===== config.mk =====
export PLATFORM = asap7
export DESIGN_NAME = muldiv_seq
export DESIGN_NICKNAME = d
export VERILOG_FILES = /design/src/rtl/muldiv_seq.sv
export SDC_FILE = /design/constraint.sdc
export NUM_CORES = 1
export LEC_CHECK = 0
export BUFFER_PORTS_ARGS = -buffer_cell BUFx4_ASAP7_75t_R
export CAP_MARGIN = 20
export CORE_UTILIZATION = 40
export CORNER = TC
export CTS_BUF_LIST = BUFx2_ASAP7_75t_R BUFx4_ASAP7_75t_R BUFx8_ASAP7_75t_R
export DETAILED_ROUTE_END_ITERATION = 12
export GPL_TIMING_DRIVEN = 0
export PLACE_DENSITY = 0.61
export SLEW_MARGIN = 20
export SYNTH_ARGS = -nofsm -noshare
export SYNTH_HDL_FRONTEND = slang
export SYNTH_SLANG_ARGS = --single-unit

===== constraint.sdc =====
# times in ps, capacitances in fF
create_clock -name clk -period 700 [get_ports clk]
set_clock_uncertainty 20 [all_clocks]
set_input_delay 70 -clock clk [delete_from_list [all_inputs] [get_ports clk]]
set_output_delay 70 -clock clk [all_outputs]
set_load 2 [all_outputs]

===== src/rtl/muldiv_seq.sv =====
// Multi-cycle signed multiply/divide sequencer: shift-add multiply and restoring divide
// on unsigned magnitudes, with sign correction applied in a final fix-up cycle.
module muldiv_seq #(
  parameter int unsigned WIDTH = 16
) (
  input  logic             clk,
  input  logic             rst_n,
  input  logic             start_mul,
  input  logic             start_div,
  input  logic [WIDTH-1:0] acc_in,
  input  logic [WIDTH-1:0] br_in,
  output logic             busy,
  output logic             done,
  output logic [WIDTH-1:0] acc_out,
  output logic [WIDTH-1:0] mr_out,
  output logic             ovf,
  output logic             dz
);

  localparam int unsigned CntW = $clog2(WIDTH);
  localparam logic [CntW-1:0] LastCnt = CntW'(WIDTH - 1);

  typedef enum logic [2:0] {StIdle, StPrep, StRun, StFix, StDone} state_e;

  state_e             r_state, w_state_next;
  logic [CntW-1:0]    r_cnt;
  logic               r_is_mul, r_sa, r_sb;
  logic [WIDTH-1:0]   r_a, r_b;
  logic [2*WIDTH-1:0] r_prod;
  logic [WIDTH:0]     r_rem;
  logic [WIDTH-1:0]   r_acc_out, r_mr_out;
  logic               r_ovf, r_dz;

  logic [WIDTH:0]     w_mul_sum, w_div_shift, w_div_diff;
  logic               w_div_ge, w_neg;
  logic [2*WIDTH-1:0] w_prod_fix;
  logic [WIDTH-1:0]   w_quo_fix, w_rem_fix;

  // r_a holds the multiplicand, or the dividend that the quotient shifts into from the LSB.
  assign w_mul_sum   = {1'b0, r_prod[2*WIDTH-1:WIDTH]} + (r_b[0] ? {1'b0, r_a} : '0);
  assign w_div_shift = {r_rem[WIDTH-1:0], r_a[WIDTH-1]};
  assign w_div_ge    = (w_div_shift >= {1'b0, r_b});
  assign w_div_diff  = w_div_shift - {1'b0, r_b};
  assign w_neg       = r_sa ^ r_sb;
  assign w_prod_fix  = w_neg ? -r_prod : r_prod;
  assign w_quo_fix   = w_neg ? -r_a : r_a;
  assign w_rem_fix   = r_sa ? -r_rem[WIDTH-1:0] : r_rem[WIDTH-1:0];

  always_ff @(posedge clk or negedge rst_n) begin
    if (!rst_n) r_state <= StIdle;
    else        r_state <= w_state_next;
  end

  always_comb begin
    w_state_next = r_state;
    unique case (r_state)
      StIdle: begin
        if (start_mul)      w_state_next = StPrep;
        else if (start_div) w_state_next = (br_in == '0) ? StDone : StPrep;
      end
      StPrep:  w_state_next = StRun;
      StRun:   if (r_cnt == LastCnt) w_state_next = StFix;
      StFix:   w_state_next = StDone;
      StDone:  w_state_next = StIdle;
      default: w_state_next = StIdle;
    endcase
  end

  always_comb begin
    busy = (r_state == StPrep) || (r_state == StRun) || (r_state == StFix);
    done = (r_state == StDone);
  end

  always_ff @(posedge clk or negedge rst_n) begin
    if (!rst_n) begin
      r_cnt     <= '0;
      r_is_mul  <= 1'b0;
      r_sa      <= 1'b0;
      r_sb      <= 1'b0;
      r_a       <= '0;
      r_b       <= '0;
      r_prod    <= '0;
      r_rem     <= '0;
      r_acc_out <= '0;
      r_mr_out  <= '0;
      r_ovf     <= 1'b0;
      r_dz      <= 1'b0;
    end else begin
      unique case (r_state)
        StIdle: begin
          if (start_mul || start_div) begin
            r_a      <= acc_in;
            r_b      <= br_in;
            r_is_mul <= start_mul;
            if (!start_mul && (br_in == '0)) begin
              r_acc_out <= acc_in;
              r_mr_out  <= '0;
              r_ovf     <= 1'b0;
              r_dz      <= 1'b1;
            end
          end
        end
        StPrep: begin
          r_sa   <= r_a[WIDTH-1];
          r_sb   <= r_b[WIDTH-1];
          r_a    <= r_a[WIDTH-1] ? -r_a : r_a;
          r_b    <= r_b[WIDTH-1] ? -r_b : r_b;
          r_cnt  <= '0;
          r_prod <= '0;
          r_rem  <= '0;
        end
        StRun: begin
          r_cnt <= (r_cnt == LastCnt) ? '0 : r_cnt + 1'b1;
          if (r_is_mul) begin
            r_prod <= {w_mul_sum, r_prod[WIDTH-1:1]};
            r_b    <= r_b >> 1;
          end else begin
            r_rem <= w_div_ge ? w_div_diff : w_div_shift;
            r_a   <= {r_a[WIDTH-2:0], w_div_ge};
          end
        end
        StFix: begin
          r_dz <= 1'b0;
          if (r_is_mul) begin
            r_acc_out <= w_prod_fix[WIDTH-1:0];
            r_mr_out  <= w_prod_fix[2*WIDTH-1:WIDTH];
            r_ovf     <= (w_prod_fix[2*WIDTH-1:WIDTH] != {WIDTH{w_prod_fix[WIDTH-1]}});
          end else begin
            r_acc_out <= w_quo_fix;
            r_mr_out  <= w_rem_fix;
            // A positive quotient of magnitude 2^(WIDTH-1) only arises from MIN / -1.
            r_ovf     <= !w_neg && r_a[WIDTH-1];
          end
        end
        default: ;
      endcase
    end
  end

  assign acc_out = r_acc_out;
  assign mr_out  = r_mr_out;
  assign ovf     = r_ovf;
  assign dz      = r_dz;

endmodule


---- Word level (Yosys, flattened, before mapping) ----
Cells that the tools add are included.
storage, ports and cells
  bits in registers ....................... 124
  input bits .............................. 36
  output and inout bits ................... 36
  logic and storage cells ................. 98
operators by class
  $add $sub $neg .......................... 7
  magnitude comparators ................... 1
  equal/unequal tests ..................... 14
  multiplexer cells ....................... 39
  bitwise gates (word level) .............. 1
  reduce and logical (&&, ||, !) cells .... 21
operator list
  operator                                                          number
  16-bit two-way mux                                                17
  16-bit case mux with 2 select lines                               3
  16-bit case mux with 3 select lines                               2
  32-bit two-way mux                                                2
  32-bit case mux with 2 select lines                               1
  16-bit negation                                                   3
  32-bit negation                                                   1
  16-bit by 16-bit adder with 17-bit output                         1
  17-bit by 16-bit >= comparator with 1-bit output                  1
  16-bit logical NOT                                                1
  16-bit inequality test                                            1
  16-bit subtractor                                                 1
  2-bit inequality test (second input constant)                     7
  3-bit two-way mux                                                 4
  3-bit case mux with 4 select lines                                1
  3-bit AND reduction                                               3
  4-bit case mux with 2 select lines                                1
  2-bit AND reduction                                               4
  4-bit AND reduction                                               2
  3-bit by 2-bit == test with 1-bit output (second input constant)  2
  1-bit two-way mux                                                 5
  4-bit by 1-bit adder with 4-bit output (second input constant)    1
  4-bit == test (second input constant)                             1
  4-bit two-way mux                                                 1
  other kinds (11)                                                  17

---- Longest topological paths before layout ----
Gate-level depths: netlist (run 1).
  word-level depth ........................ 5
  mapped depth ............................ 22
  gate-level depth less buffers ........... 16

---- Worst setup path before layout (run 1) ----
OpenSTA, ideal clock, no wires.
  kind .................................... reg2reg
  start ................................... register r_b[0]
  end ..................................... register r_prod[30]
  setup time .............................. 26.8 ps
  arrival ................................. 689.7 ps
  data required time ...................... 653.2 ps
  slack ................................... -36.4 ps
  stages on the path, launching flop included .. 23
  path through ............................ DFFASRHQNx1 -> BUFx2 -> BUFx2 -> BUFx2 -> BUFx2 -> BUFx2 -> BUFx2 -> OR3x1 -> INVx1 -> FAx1 -> INVx1 -> FAx1 -> OA21x2 -> OA21x2 -> OA211x2 -> OR3x1 -> NAND3x1 -> AOI21x1 -> OA211x2 -> AO22x1 -> OA211x2 -> XOR2x2 -> OAI22x1
on the way
  word-level cells in the longest chain between the ends .. 4
ends and longest elaborated chain
  element                                    line  RTL
  from (decl)                                28    logic [WIDTH-1:0] r_a, r_b;
  from (signal assigned)                     93    r_b <= br_in;
  from (signal assigned)                     107   r_b <= r_b[WIDTH-1] ? -r_b : r_b;
  from (signal assigned)                     116   r_b <= r_b >> 1;
  16-bit two-way mux                         40    assign w_mul_sum = {1'b0, r_prod[2*WIDTH-1:WIDTH]} + (r_b[0] ? {1'b0, r_a} : '0);
  16-bit by 16-bit adder with 17-bit output  40
  32-bit two-way mux                         114   if (r_is_mul) begin
  32-bit case mux with 2 select lines        89    unique case (r_state)
  to (signal assigned)                       115   r_prod <= {w_mul_sum, r_prod[WIDTH-1:1]};
  to (decl)                                  29    logic [2*WIDTH-1:0] r_prod;
Every way passes these cells. The select of a mux whose other input is x is not followed.
A chain may end at the register's enable or synchronous reset.

---- Worst setup path after layout (run 1) ----
Ends and elaborated chain as after synthesis.

==> results of run 1 <==
[through the flow]
stage,TNS (ps),cell area [um^2]
after floorplan,0,158
after detailed placement,-103,171
after CTS,0,175
after global placement,-98.1,170
after global routing,0,175
final,0,175
[layer usage]
layer	GRT usage	up-vias	routed length, um
M7	0	-	0
M6	0	0	0
M5	0.0177	0	64
M4	0.0270	68	481
M3	0.213	918	1990
M2	0.272	7099	1660
M1	-	4543	-
[what timing repair did]
item / CTS / global route
endpoints found under the setup margin: 5 / 2
resized for setup: 3 / 3
hold endpoints to repair: 28 / 0
setup buffers: 2 / 0
hold buffers: 4 / 0
pin swaps: 3 / 1
[tightest hold or removal path, cell delays in order]
cell    delay (ps)
BUFx2           13
BUFx5           23
BUFx24          28
[power breakdown]
part	switching, mW	internal (mW)
combinational	0.707	0.664
sequential	0.0634	0.281
clock	0.0962	0.0976
total	0.866	1.04
[state kept, by name (all words and copies together), names as in the netlist, 3 cells and up]
register  count
r_state       3
r_prod       32
r_b          16
r_cnt         4
r_rem        16
acc_out      16
r_a          16
mr_out       16
[cells by family (layout without fill, tap and decap cells)]
| kind of cell | Yosys count | count (layout) |
|---|---|---|
| other | 1 | 124 |
| adders and majority gates | 15 | 15 |
| xor gates and xnor gates | 92 | 92 |
| AOI/OAI and AO/OA | 400 | 400 |
| and+or+nand+nor | 341 | 341 |
| buffers and inverters | 217 | 326 |
| DFF | 124 | 124 |
[worst max-delay path by stage]
stage          slack, ps          to  cells past startpoint
6_report              17  r_prod[30]                     20
4_1_cts                8  r_prod[30]                     20
3_3_place_gp         -54  r_prod[30]                     22
3_5_place_dp         -55  r_prod[30]                     22
5_1_grt              0.4  r_prod[30]                     20
2_1_floorplan        0.8  r_prod[30]                     22
[cells in the final DEF (no fill, tap or decap), types with 34 or more instances in the layout]
cell type / count
OA211x2: 41
XNOR2x2: 66
DFFASRHQNx1: 124
BUFx2: 93
NAND2x1: 34
OA21x2: 37
OR3x1: 89
AO21x1: 139
BUFx4: 71
AND3x1: 66
AND2x2: 52
INVx1: 117
TIEHIx1: 124
OAI21x1: 59
[final cells by class]
class                      instances  area [um^2]  share of cell area
buffer                            97         7.51              0.0428
tie                              124         5.42              0.0309
multi-input combinational        848         93.0               0.531
sequential                       124         47.0               0.268
tap                              144         4.20              0.0240
timing repair buffer              79         8.60              0.0491
clock inverter                    13         1.12             0.00640
clock buffer                      19         3.25              0.0185
inverter                         118         5.18              0.0295
==> metrics.md, run 1 <==
| Metric | Value |
|---|---|
| Reg2reg start | `r_b[0]` |
| Synthesis-stage register bit count | `between 100 and 150` |
| DPL Wire Length | `about 3200 um` |
| Row Count | `between 70 and 80` |
| Fraction of layout instances using a drive strength above 1 | `0.347` |
| Fraction of the mapped netlist area in adder cells | `0.0143` |
| Maximum capacitance violations | `0` |
| H-tree Lvls | `4` |
| Number of global-route vias before repair | `~11k` |
| CP delay by family, top | `compound AO/OA/AOI/OAI gates` |
| Fin crit period | `683 ps` |
| Port Buffer Count | `71` |
| Core Box Area | `379 um^2` |
| CP most frequent cell | `OA211x2` |
| Largest family of logic cells by synthesized area | `compound AO/OA/AOI/OAI gates` |
| Worst slack at placement | `-55.2 ps` |
| Placed cell count | `about 1.5k` |
| Flop2flop setup slack | `~17 ps` |
| Critical Path Max Stage Delay | `57 ps` |
| Buffer type at the clock tree root | `BUFx4` |
| Hold crit path type | `primary input to async pin` |
| YS warnings | `1` |
| Crit path cell chain | `BUFx3, BUFx4f, BUFx3, BUFx10, OR3x1, INVx1, FAx1, INVx1, FAx1, OA21x2, OA21x2, OA211x2, OR3x1, NAND3x1, AOI21x1, OA211x2, AO22x1, OA211x2, XOR2x2, OAI22x1` |
| Sequential-to-total area share from yosys stat | `0.308` |
| Clock slew at reported path FFs | `roughly 18 ps` |
| Synth Flop Type | `DFFASRHQNx1` |
| Final setup fails | `0` |
| WS Path Type | `flip-flop to flip-flop` |
| Placer's final routability congestion estimate | `~0.63` |
| Reg-to-Reg End | `r_prod[30]` |
| CP Max Fanout | `28` |
| Crit start category | `flip-flop` |
| Detail Route Antenna Nets | `0` |
| Gate Count Post-Synth | `roughly 1.2k` |
| PD cells | `10900 nW/um^2` |
| Routed via count | `12.6k` |
| First-pass GRT wire length | `just over 6000 um` |
| WL final | `roughly 4200 um` |
| Worst vdd ir | `0.00289 V` |
| Fin cells | `1566` |
| Die Width | `about 22 um` |
| Syn_area_per_cell | `approximately 0.13 um^2` |
| Worst Setup SP | `r_b[0]` |
| Gr ovfl total | `0` |
| Die span in y | `21.5 um` |
| Count leader, synth | `AO21x1` |
| Final Cycle Share | `0.975` |
| Core Util, Final | `0.463` |
| Die ar. | `~460 um^2` |
| Largest net degree at the start of global routing | `between 50 and 60` |
| Drt wl/cell | `2.68 um` |
| Post-synthesis xor/xnor area fraction | `0.0973` |
| Final Hold Fails | `0` |
| DRT iter0 DRCs | `about 430` |
| Status | `completed` |
| Drc violations | `0` |
| Layout area overhead | `14.8%` |
| CTS Buf Count | `17` |
| Clock Sink Count | `~120` |
| Static Leak | `144 nW` |
| DR pass1 iterations | `4` |
| Slew @ Worst Pin | `~140 ps` |
| RSZ-0062 raised after global routing | `false` |
| Layout Nets | `1448` |
| Slowest CP cell | `DFFASRHQNx1` |
| Slew Viols, Final | `0` |
| CTS tree | `done` |
| Crit path DAT | `721 ps` |
| Cell Area, Synth | `around 150 um^2` |
| Filler instances | `2036` |
| Clock insertion delay at the later pin of the skew report | `82 ps` |
| Final hold slack | `around 6.1 ps` |
| Diode count | `0` |
| R2R depth | `20` |
| Asr flop ratio synth | `1.00` |
| Synth top area share | `0.308` |
| Critical Path End Type | `flip-flop` |
| Ranking of synthesized cells by area | `DFFASRHQNx1, AO21x1, XNOR2x2, OR3x1, BUFx2` |
| Area share of and/or/nand/nor cells after synthesis | `0.204` |
| Required time of the critical path | `738 ps` |
| Yosys top cell by area | `DFFASRHQNx1` |
| Worst slew margin relative to its limit | `0.556` |
| Clock Tree Buf Depth | `2` |
| Starting Density | `0.403` |
| Most frequent cells after synthesis | `AO21x1, DFFASRHQNx1, INVx1` |
| Vias/cell | `~8.1` |
| Power consumption | `around 1.9 mW` |
| Max Clk Rate | `~1500 MHz` |
| Compound-Gate Fraction of Synth Area | `0.293` |
| Final WS setup | `17.2 ps` |
| Worst Path Buf+Inv | `6` |
| Yosys cell types | `48` |
| Io pins | `between 70 and 80` |
| Total GRT Usage | `0.108` |
(Power assumes the default switching activity.)
==> run 2: changes to the inputs <==
Settings changed: CORE_UTILIZATION 40 to 35, MAX_ROUTING_LAYER from default to M5, PLACE_DENSITY 0.61 to 0.55.
==> run 2 against run 1 <==
Net effect:
- routed wire length up 4.8%
- sequential share of layout area decreased by 0.071 points
- clock power fell by 3%
- utilization fell by 5.7 points
- die area increased by 13%
- maximum frequency is 0.21% higher
- non-clock buffer count increased by 4
- via count up 0.67%
- final cell count increased by 0.89%
- worst setup slack gained 1.4 ps
==> metrics.md, run 2 (synthesis results as in run 1) <==
| Metric | Value |
|---|---|
| Status | `completed` |
| Port Buffer Count | `71 (unchanged)` |
| DPL Wire Length | `3380 um (+5.1%)` |
| Clock insertion delay at the later pin of the skew report | `87 ps (+6 ps)` |
| Crit path cell chain | `BUFx3, BUFx4f, BUFx3, BUFx10, OR3x1, INVx1, FAx1, INVx1, FAx1, OA21x2, OA21x2, OA211x2, OR3x1, NAND3x1, AOI21x1, OA211x2, AO22x1, OA211x2, XOR2x2, OAI22x1` |
| CTS tree | `done` |
| DRT iter0 DRCs | `412 (-4.8%)` |
| Worst vdd ir | `0.00284 V (-1.8%)` |
| Layout area overhead | `15.1%` |
| Crit path DAT | `721 ps (about the same)` |
| Detail Route Antenna Nets | `0 (unchanged)` |
| Slowest CP cell | `DFFASRHQNx1` |
| Hold Crit Start | `acc_in[12]` |
| Io pins | `72 (unchanged)` |
| Most flop-heavy register | `r_prod` |
| Drt wl/cell | `2.78 um (+3.9%)` |
| Maximum capacitance violations | `0 (unchanged)` |
| Placed cell count | `1540 (+0.65%)` |
| Core Util, Final | `0.406 (-0.0570)` |
| Starting Density | `0.352 (-0.0506)` |
| Flop2flop setup slack | `19 ps (about the same)` |
| Slew @ Worst Pin | `175 ps (+32.5 ps)` |
| PD cells | `10800 nW/um^2 (-0.36%)` |
| Critical path depth | `20 (unchanged)` |
| Row Count | `77 (+6.9%)` |
| Vias/cell | `8.05 (-0.22%)` |
| Slew Viols, Final | `0 (unchanged)` |
| Setup TNS | `0 ps (unchanged)` |
| Critical path destination | `r_prod[30]` |
| Critical Path End Type | `flip-flop` |
| Gr ovfl total | `0 (unchanged)` |
| First-pass GRT wire length | `6480 um (+4.0%)` |
| Worst slew margin relative to its limit | `0.454 (-0.102)` |
| Die ar. | `524 um^2 (+13%)` |
| Clock slew at reported path FFs | `17 ps (about the same)` |
| Final instance area | `176 um^2 (+0.27%)` |
| Largest net degree at the start of global routing | `52 (-7.1%)` |
| Number of global-route vias before repair | `11.0k (+1.7%)` |
| CP delay by family, top | `compound AO/OA/AOI/OAI gates` |
| R2R depth | `20 (unchanged)` |
| Most common cell after layout, fill and taps aside | `AO21x1` |
| WS Path Type | `flip-flop to flip-flop` |
| Diode count | `0 (unchanged)` |
| Max Clk Rate | `1470 MHz (+0.21%)` |
| Fin crit period | `681 ps (-1.44 ps)` |
| Clock Sink Count | `124 (unchanged)` |
| RSZ-0062 raised after global routing | `false` |
| Most frequent cells in the layout | `AO21x1, DFFASRHQNx1, TIEHIx1` |
| Final WS setup | `18.6 ps (+1.44 ps)` |
| DR pass1 iterations | `4 (unchanged)` |
| Max FFs per register | `32 (unchanged)` |
| Core Box Area | `433 um^2 (+14%)` |
| Reg-to-Reg End | `r_prod[30]` |
| Worst Setup SP | `r_b[0]` |
| Drc violations | `0 (unchanged)` |
| Die Width | `22.9 um (+6.3%)` |
| Reg2reg start | `r_b[0]` |
| Final Cycle Share | `0.973 (-0.00206)` |
| Layout Nets | `1452 (+0.28%)` |
| Power consumption | `1.91 mW (about the same)` |
| Critical Path Max Stage Delay | `56 ps (about the same)` |
| Final setup fails | `0 (unchanged)` |
| Total GRT Usage | `0.130 (+0.0213)` |
| H-tree Lvls | `4 (unchanged)` |
| CTS Buf Count | `17 (unchanged)` |
| CP Max Fanout | `28 (unchanged)` |
| Required time of the critical path | `739 ps (+2 ps)` |
| Buffer type at the clock tree root | `BUFx4` |
| Placer's final routability congestion estimate | `0.663 (+6.1%)` |
| Clock Tree Buf Depth | `2 (unchanged)` |
| Static Leak | `145 nW (+0.18%)` |
| Crit start category | `flip-flop` |
| CP most frequent cell | `OA211x2` |
| Routed via count | `12.7k (+0.67%)` |
| Worst slack at placement | `-61.6 ps (-6.42 ps)` |
| Final Hold Fails | `0 (unchanged)` |
| Placement Cell Area | `171 um^2 (+0.17%)` |
| Fin cells | `1580 (+0.89%)` |
| Fraction of layout instances using a drive strength above 1 | `0.349 (+0.00183)` |
| WL final | `4400 um (+4.8%)` |
| Final hold slack | `12.5 ps (+6.43 ps)` |
| Die span in y | `22.9 um (+6.3%)` |
| Hold crit path type | `primary input to flip-flop` |
| Worst Path Buf+Inv | `6 (unchanged)` |
run 2: metal layers:
metal,wire length [um],global-route usage
M2,1850,0.251
M3,2080,0.193
M4,410,0.0267
M5,57,0.0156
M6,0,-
M7,0,-
run 2: how the worst min path moves through the flow:
stage	end	slack (ps)	depth (start not counted)
floorplan	acc_out[0]	29	0
global placement	acc_out[0]	40	1
detailed placement	acc_out[0]	40	1
CTS	r_b[0]	5	3
global route	acc_out[12]	4	3
finish	acc_out[12]	13	3
run 2: final cells by class:
type | instances | area, um^2
fill | 2229 | 258
multi-input combinational | 848 | 93.0
sequential | 124 | 47.0
timing repair buffer | 83 | 8.92
buffer | 97 | 7.51
tie | 124 | 5.42
inverter | 118 | 5.18
tap | 154 | 4.49
clock buffer | 21 | 3.40
clock inverter | 11 | 0.831
run 2: tightest hold or removal path: stages:
cell and delay, ps:
BUFx4 23, AO21x1 21, AO21x1 20
run 2: repair_timing:
action | in CTS | in global routing
gates resized for setup | 5 | 1
hold endpoints to repair | 37 | 0
setup buffers | 2 | 2
hold buffers | 6 | 0
setup endpoints to repair | 5 | 1
pin swaps | 3 | 2
run 2: power breakdown:
| part | switching (mW) | internal (mW) | total (mW) | leakage, nW |
|---|---|---|---|---|
| Combinational | 0.709 | 0.664 | 1.37 | 120 |
| Clock | 0.0908 | 0.0978 | 0.189 | 5.45 |
| Sequential | 0.0636 | 0.281 | 0.345 | 19.5 |
==> run 3: changes to the inputs <==
Settings changed: CORE_UTILIZATION 35 to 57, PLACE_DENSITY 0.55 to 0.8.
==> run 3 against run 2 <==
Net effect:
- utilization rose by 26 points
- maximum frequency increased by 0.54%
- combinational power is essentially flat
- worst hold slack worse by 1.0 ps
- worst setup slack gained 3.6 ps
- sequential power about the same
- non-clock buffer count shrank 2
- final cell count fell by 2.3%
- highest routed layer unchanged
- sequential share of layout area is essentially flat
==> metrics.md, run 3 (synthesis results as in run 1) <==
| Metric | Value |
|---|---|
| Routed via count | `12.8k (+0.68%)` |
| Cell-internal power | `1.04 mW (-0.31%)` |
| Final setup fails | `0 (unchanged)` |
| Worst vdd ir | `0.00521 V (+83%)` |
| M2 WL | `1320 um (-29%)` |
| Final Hold Fails | `0 (unchanged)` |
| Reg2reg start | `r_b[0]` |
| R2R depth | `20 (unchanged)` |
| DRT iter0 DRCs | `293 (-29%)` |
| Clock Sink Count | `124 (unchanged)` |
| Slew Viols, Final | `0 (unchanged)` |
| Fraction of layout instances using a drive strength above 1 | `0.348 (-0.000915)` |
| Critical path destination | `r_prod[30]` |
| Final Cycle Share | `0.968 (-0.00520)` |
| Filler instances | `1393 (-38%)` |
| Final WS setup | `22.2 ps (+3.64 ps)` |
| Reg-to-Reg End | `r_prod[30]` |
| Clock insertion delay at the later pin of the skew report | `82 ps (-6 ps)` |
| Most common cell after layout, fill and taps aside | `AO21x1` |
| CP Max Fanout | `28 (unchanged)` |
| Total GRT Usage | `0.177 (+0.0476)` |
| Layout area overhead | `14.9%` |
| RSZ-0062 raised after global routing | `false` |
| Largest net degree at the start of global routing | `48 (-7.7%)` |
| WS Path Type | `flip-flop to flip-flop` |
| Reg power frac | `0.181 (about the same)` |
| Io pins | `72 (unchanged)` |
| Max FFs per register | `32 (unchanged)` |
| Net load switching power | `0.863 mW (-0.14%)` |
| Number of global-route vias before repair | `11.0k (+0.045%)` |
| CTS Buf Count | `17 (unchanged)` |
| Placer's final routability congestion estimate | `0.703 (+5.9%)` |
| Switching Fraction | `0.453 (about the same)` |
| Die span in y | `18.4 um (-20%)` |
| Crit start category | `flip-flop` |
| Max Clk Rate | `1480 MHz (+0.54%)` |
| M3 wire len | `1860 um (-11%)` |
| Worst slew margin relative to its limit | `0.496 (+0.0419)` |
| PD cells | `10800 nW/um^2 (about the same)` |
| Gate power share | `0.716 (-0.004)` |
| Drt wl/cell | `2.52 um (-9.5%)` |
| Core Util, Final | `0.664 (+0.259)` |
| Setup TNS | `0 ps (unchanged)` |
| Maximum capacitance violations | `0 (unchanged)` |
| Worst slack at placement | `-57.2 ps (+4.40 ps)` |
| DR WL M4 | `621 um (+51%)` |
| Port Buffer Count | `71 (unchanged)` |
| Worst Setup SP | `r_b[0]` |
| Critical Path End Type | `flip-flop` |
| Core Box Area | `264 um^2 (-39%)` |
| Row Count | `60 (-22%)` |
| Layout Nets | `1450 (-0.14%)` |
| DR pass1 iterations | `4 (unchanged)` |
| H-tree Lvls | `4 (unchanged)` |
| DPL Wire Length | `3000 um (-11%)` |
| Starting Density | `0.578 (+0.226)` |
| Clock share of power | `0.103 (+0.004)` |
| First-pass GRT wire length | `5900 um (-8.9%)` |
| Die Width | `18.4 um (-20%)` |
| Most frequent cells in the layout | `AO21x1, DFFASRHQNx1, TIEHIx1` |
| Clock slew at reported path FFs | `18 ps (about the same)` |
| Static Leak | `145 nW (+0.13%)` |
| Hold crit path type | `primary input to async pin` |
| Gr ovfl total | `0 (unchanged)` |
| Die ar. | `337 um^2 (-36%)` |
| Status | `completed` |
| Fin crit period | `678 ps (-3.64 ps)` |
| Detail Route Antenna Nets | `0 (unchanged)` |
| Most flop-heavy register | `r_prod` |
| Drc violations | `0 (unchanged)` |
| Crit path DAT | `714 ps (-7 ps)` |
| Vias/cell | `8.29 (+3.0%)` |
| Clock Tree Buf Depth | `2 (unchanged)` |
| Flop2flop setup slack | `22 ps (+4 ps)` |
| Buffer type at the clock tree root | `BUFx4` |
| Slew @ Worst Pin | `161 ps (-13.4 ps)` |
| WL final | `3890 um (-12%)` |
| Required time of the critical path | `736 ps (-3 ps)` |
| CTS tree | `done` |
| Diode count | `0 (unchanged)` |
## run 3: cell count changes in the layout (fill, tap and decap cells not counted), sizes merged
cell     previous run  this run
CKINVDC             0         3
BUF               201       196
## run 3: layer usage
layer,up-vias,share of wire,GRT usage
M2,6973,0.34,0.333
M4,78,0.16,0.0364
M6,0,0,-
M3,1203,0.48,0.270
M5,0,0.022,0.0273
M7,-,0,-
M1,4545,-,-
## run 3: final cells by class
| type | instances | area [um^2] | area share |
|---|---|---|---|
| inverters | 118 | 5.18 | 0.0295 |
| tie cells | 124 | 5.42 | 0.0309 |
| clock buffers | 18 | 3.08 | 0.0175 |
| repair buffers | 81 | 8.76 | 0.0499 |
| well taps | 120 | 3.50 | 0.0199 |
| multi-input cells | 848 | 93.0 | 0.530 |
| clock inverters | 14 | 1.97 | 0.0112 |
| flip-flops and latches | 124 | 47.0 | 0.268 |
| plain buffers | 97 | 7.57 | 0.0431 |
## run 3: worst max-delay path, cell delays in order, from the launching register on
cell and delay (ps):
DFFASRHQNx1 56, BUFx3 29, BUFx4f 29, BUFx3 31, BUFx12f 30, OR3x1 34
INVx1 17, FAx1 26, INVx1 22, FAx1 33, OA21x2 36, OA21x2 25
OA211x2 31, OR3x1 32, NAND3x1 27, AOI21x1 23, OA211x2 40, AO22x1 27
OA211x2 36, XOR2x2 28, OAI22x1 14
## run 3: worst min path at each step
stage / startpoint / endpoint / slack [ps] / cells past startpoint
2_1_floorplan: rst_n / acc_out[0] / 29 / 0
3_3_place_gp: acc_out[0] / acc_out[0] / 39 / 1
3_5_place_dp: acc_out[0] / acc_out[0] / 39 / 1
4_1_cts: start_div / r_is_mul / 0.8 / 3
5_1_grt: rst_n / r_rem[9] / 10 / 4
6_report: rst_n / r_rem[9] / 12 / 4
## run 3: power by group through the flow
stage / registers [mW] / clock network [mW] / logic [mW]
after floorplan: 0.334 / 0 / 1.13
after global placement: 0.346 / 0 / 1.33
after detailed placement: 0.347 / 0 / 1.34
after CTS: 0.342 / 0.195 / 1.34
after global routing: 0.348 / 0.203 / 1.41
final: 0.344 / 0.196 / 1.36
## run 3: what timing repair did
item / in CTS / in global routing
hold buffers: 4 / 1
pin swaps: 3 / 1
gates resized for setup: 3 / 4
setup buffers: 2 / 1
hold endpoints to repair: 36 / 2
setup endpoints to repair: 5 / 1
## run 3: per-stage QoR
step / power [mW] / instance area [um^2] / cells / hold slack [ps]
floorplan: 1.46 / 158 / 1313 / 28.8
global placement: 1.68 / 169 / 1504 / 38.5
detailed placement: 1.69 / 170 / 1506 / 38.6
CTS: 1.88 / 175 / 1542 / 0.800
global route: 1.96 / 175 / 1544 / 10.4
finish: 1.90 / 175 / 1544 / 11.5
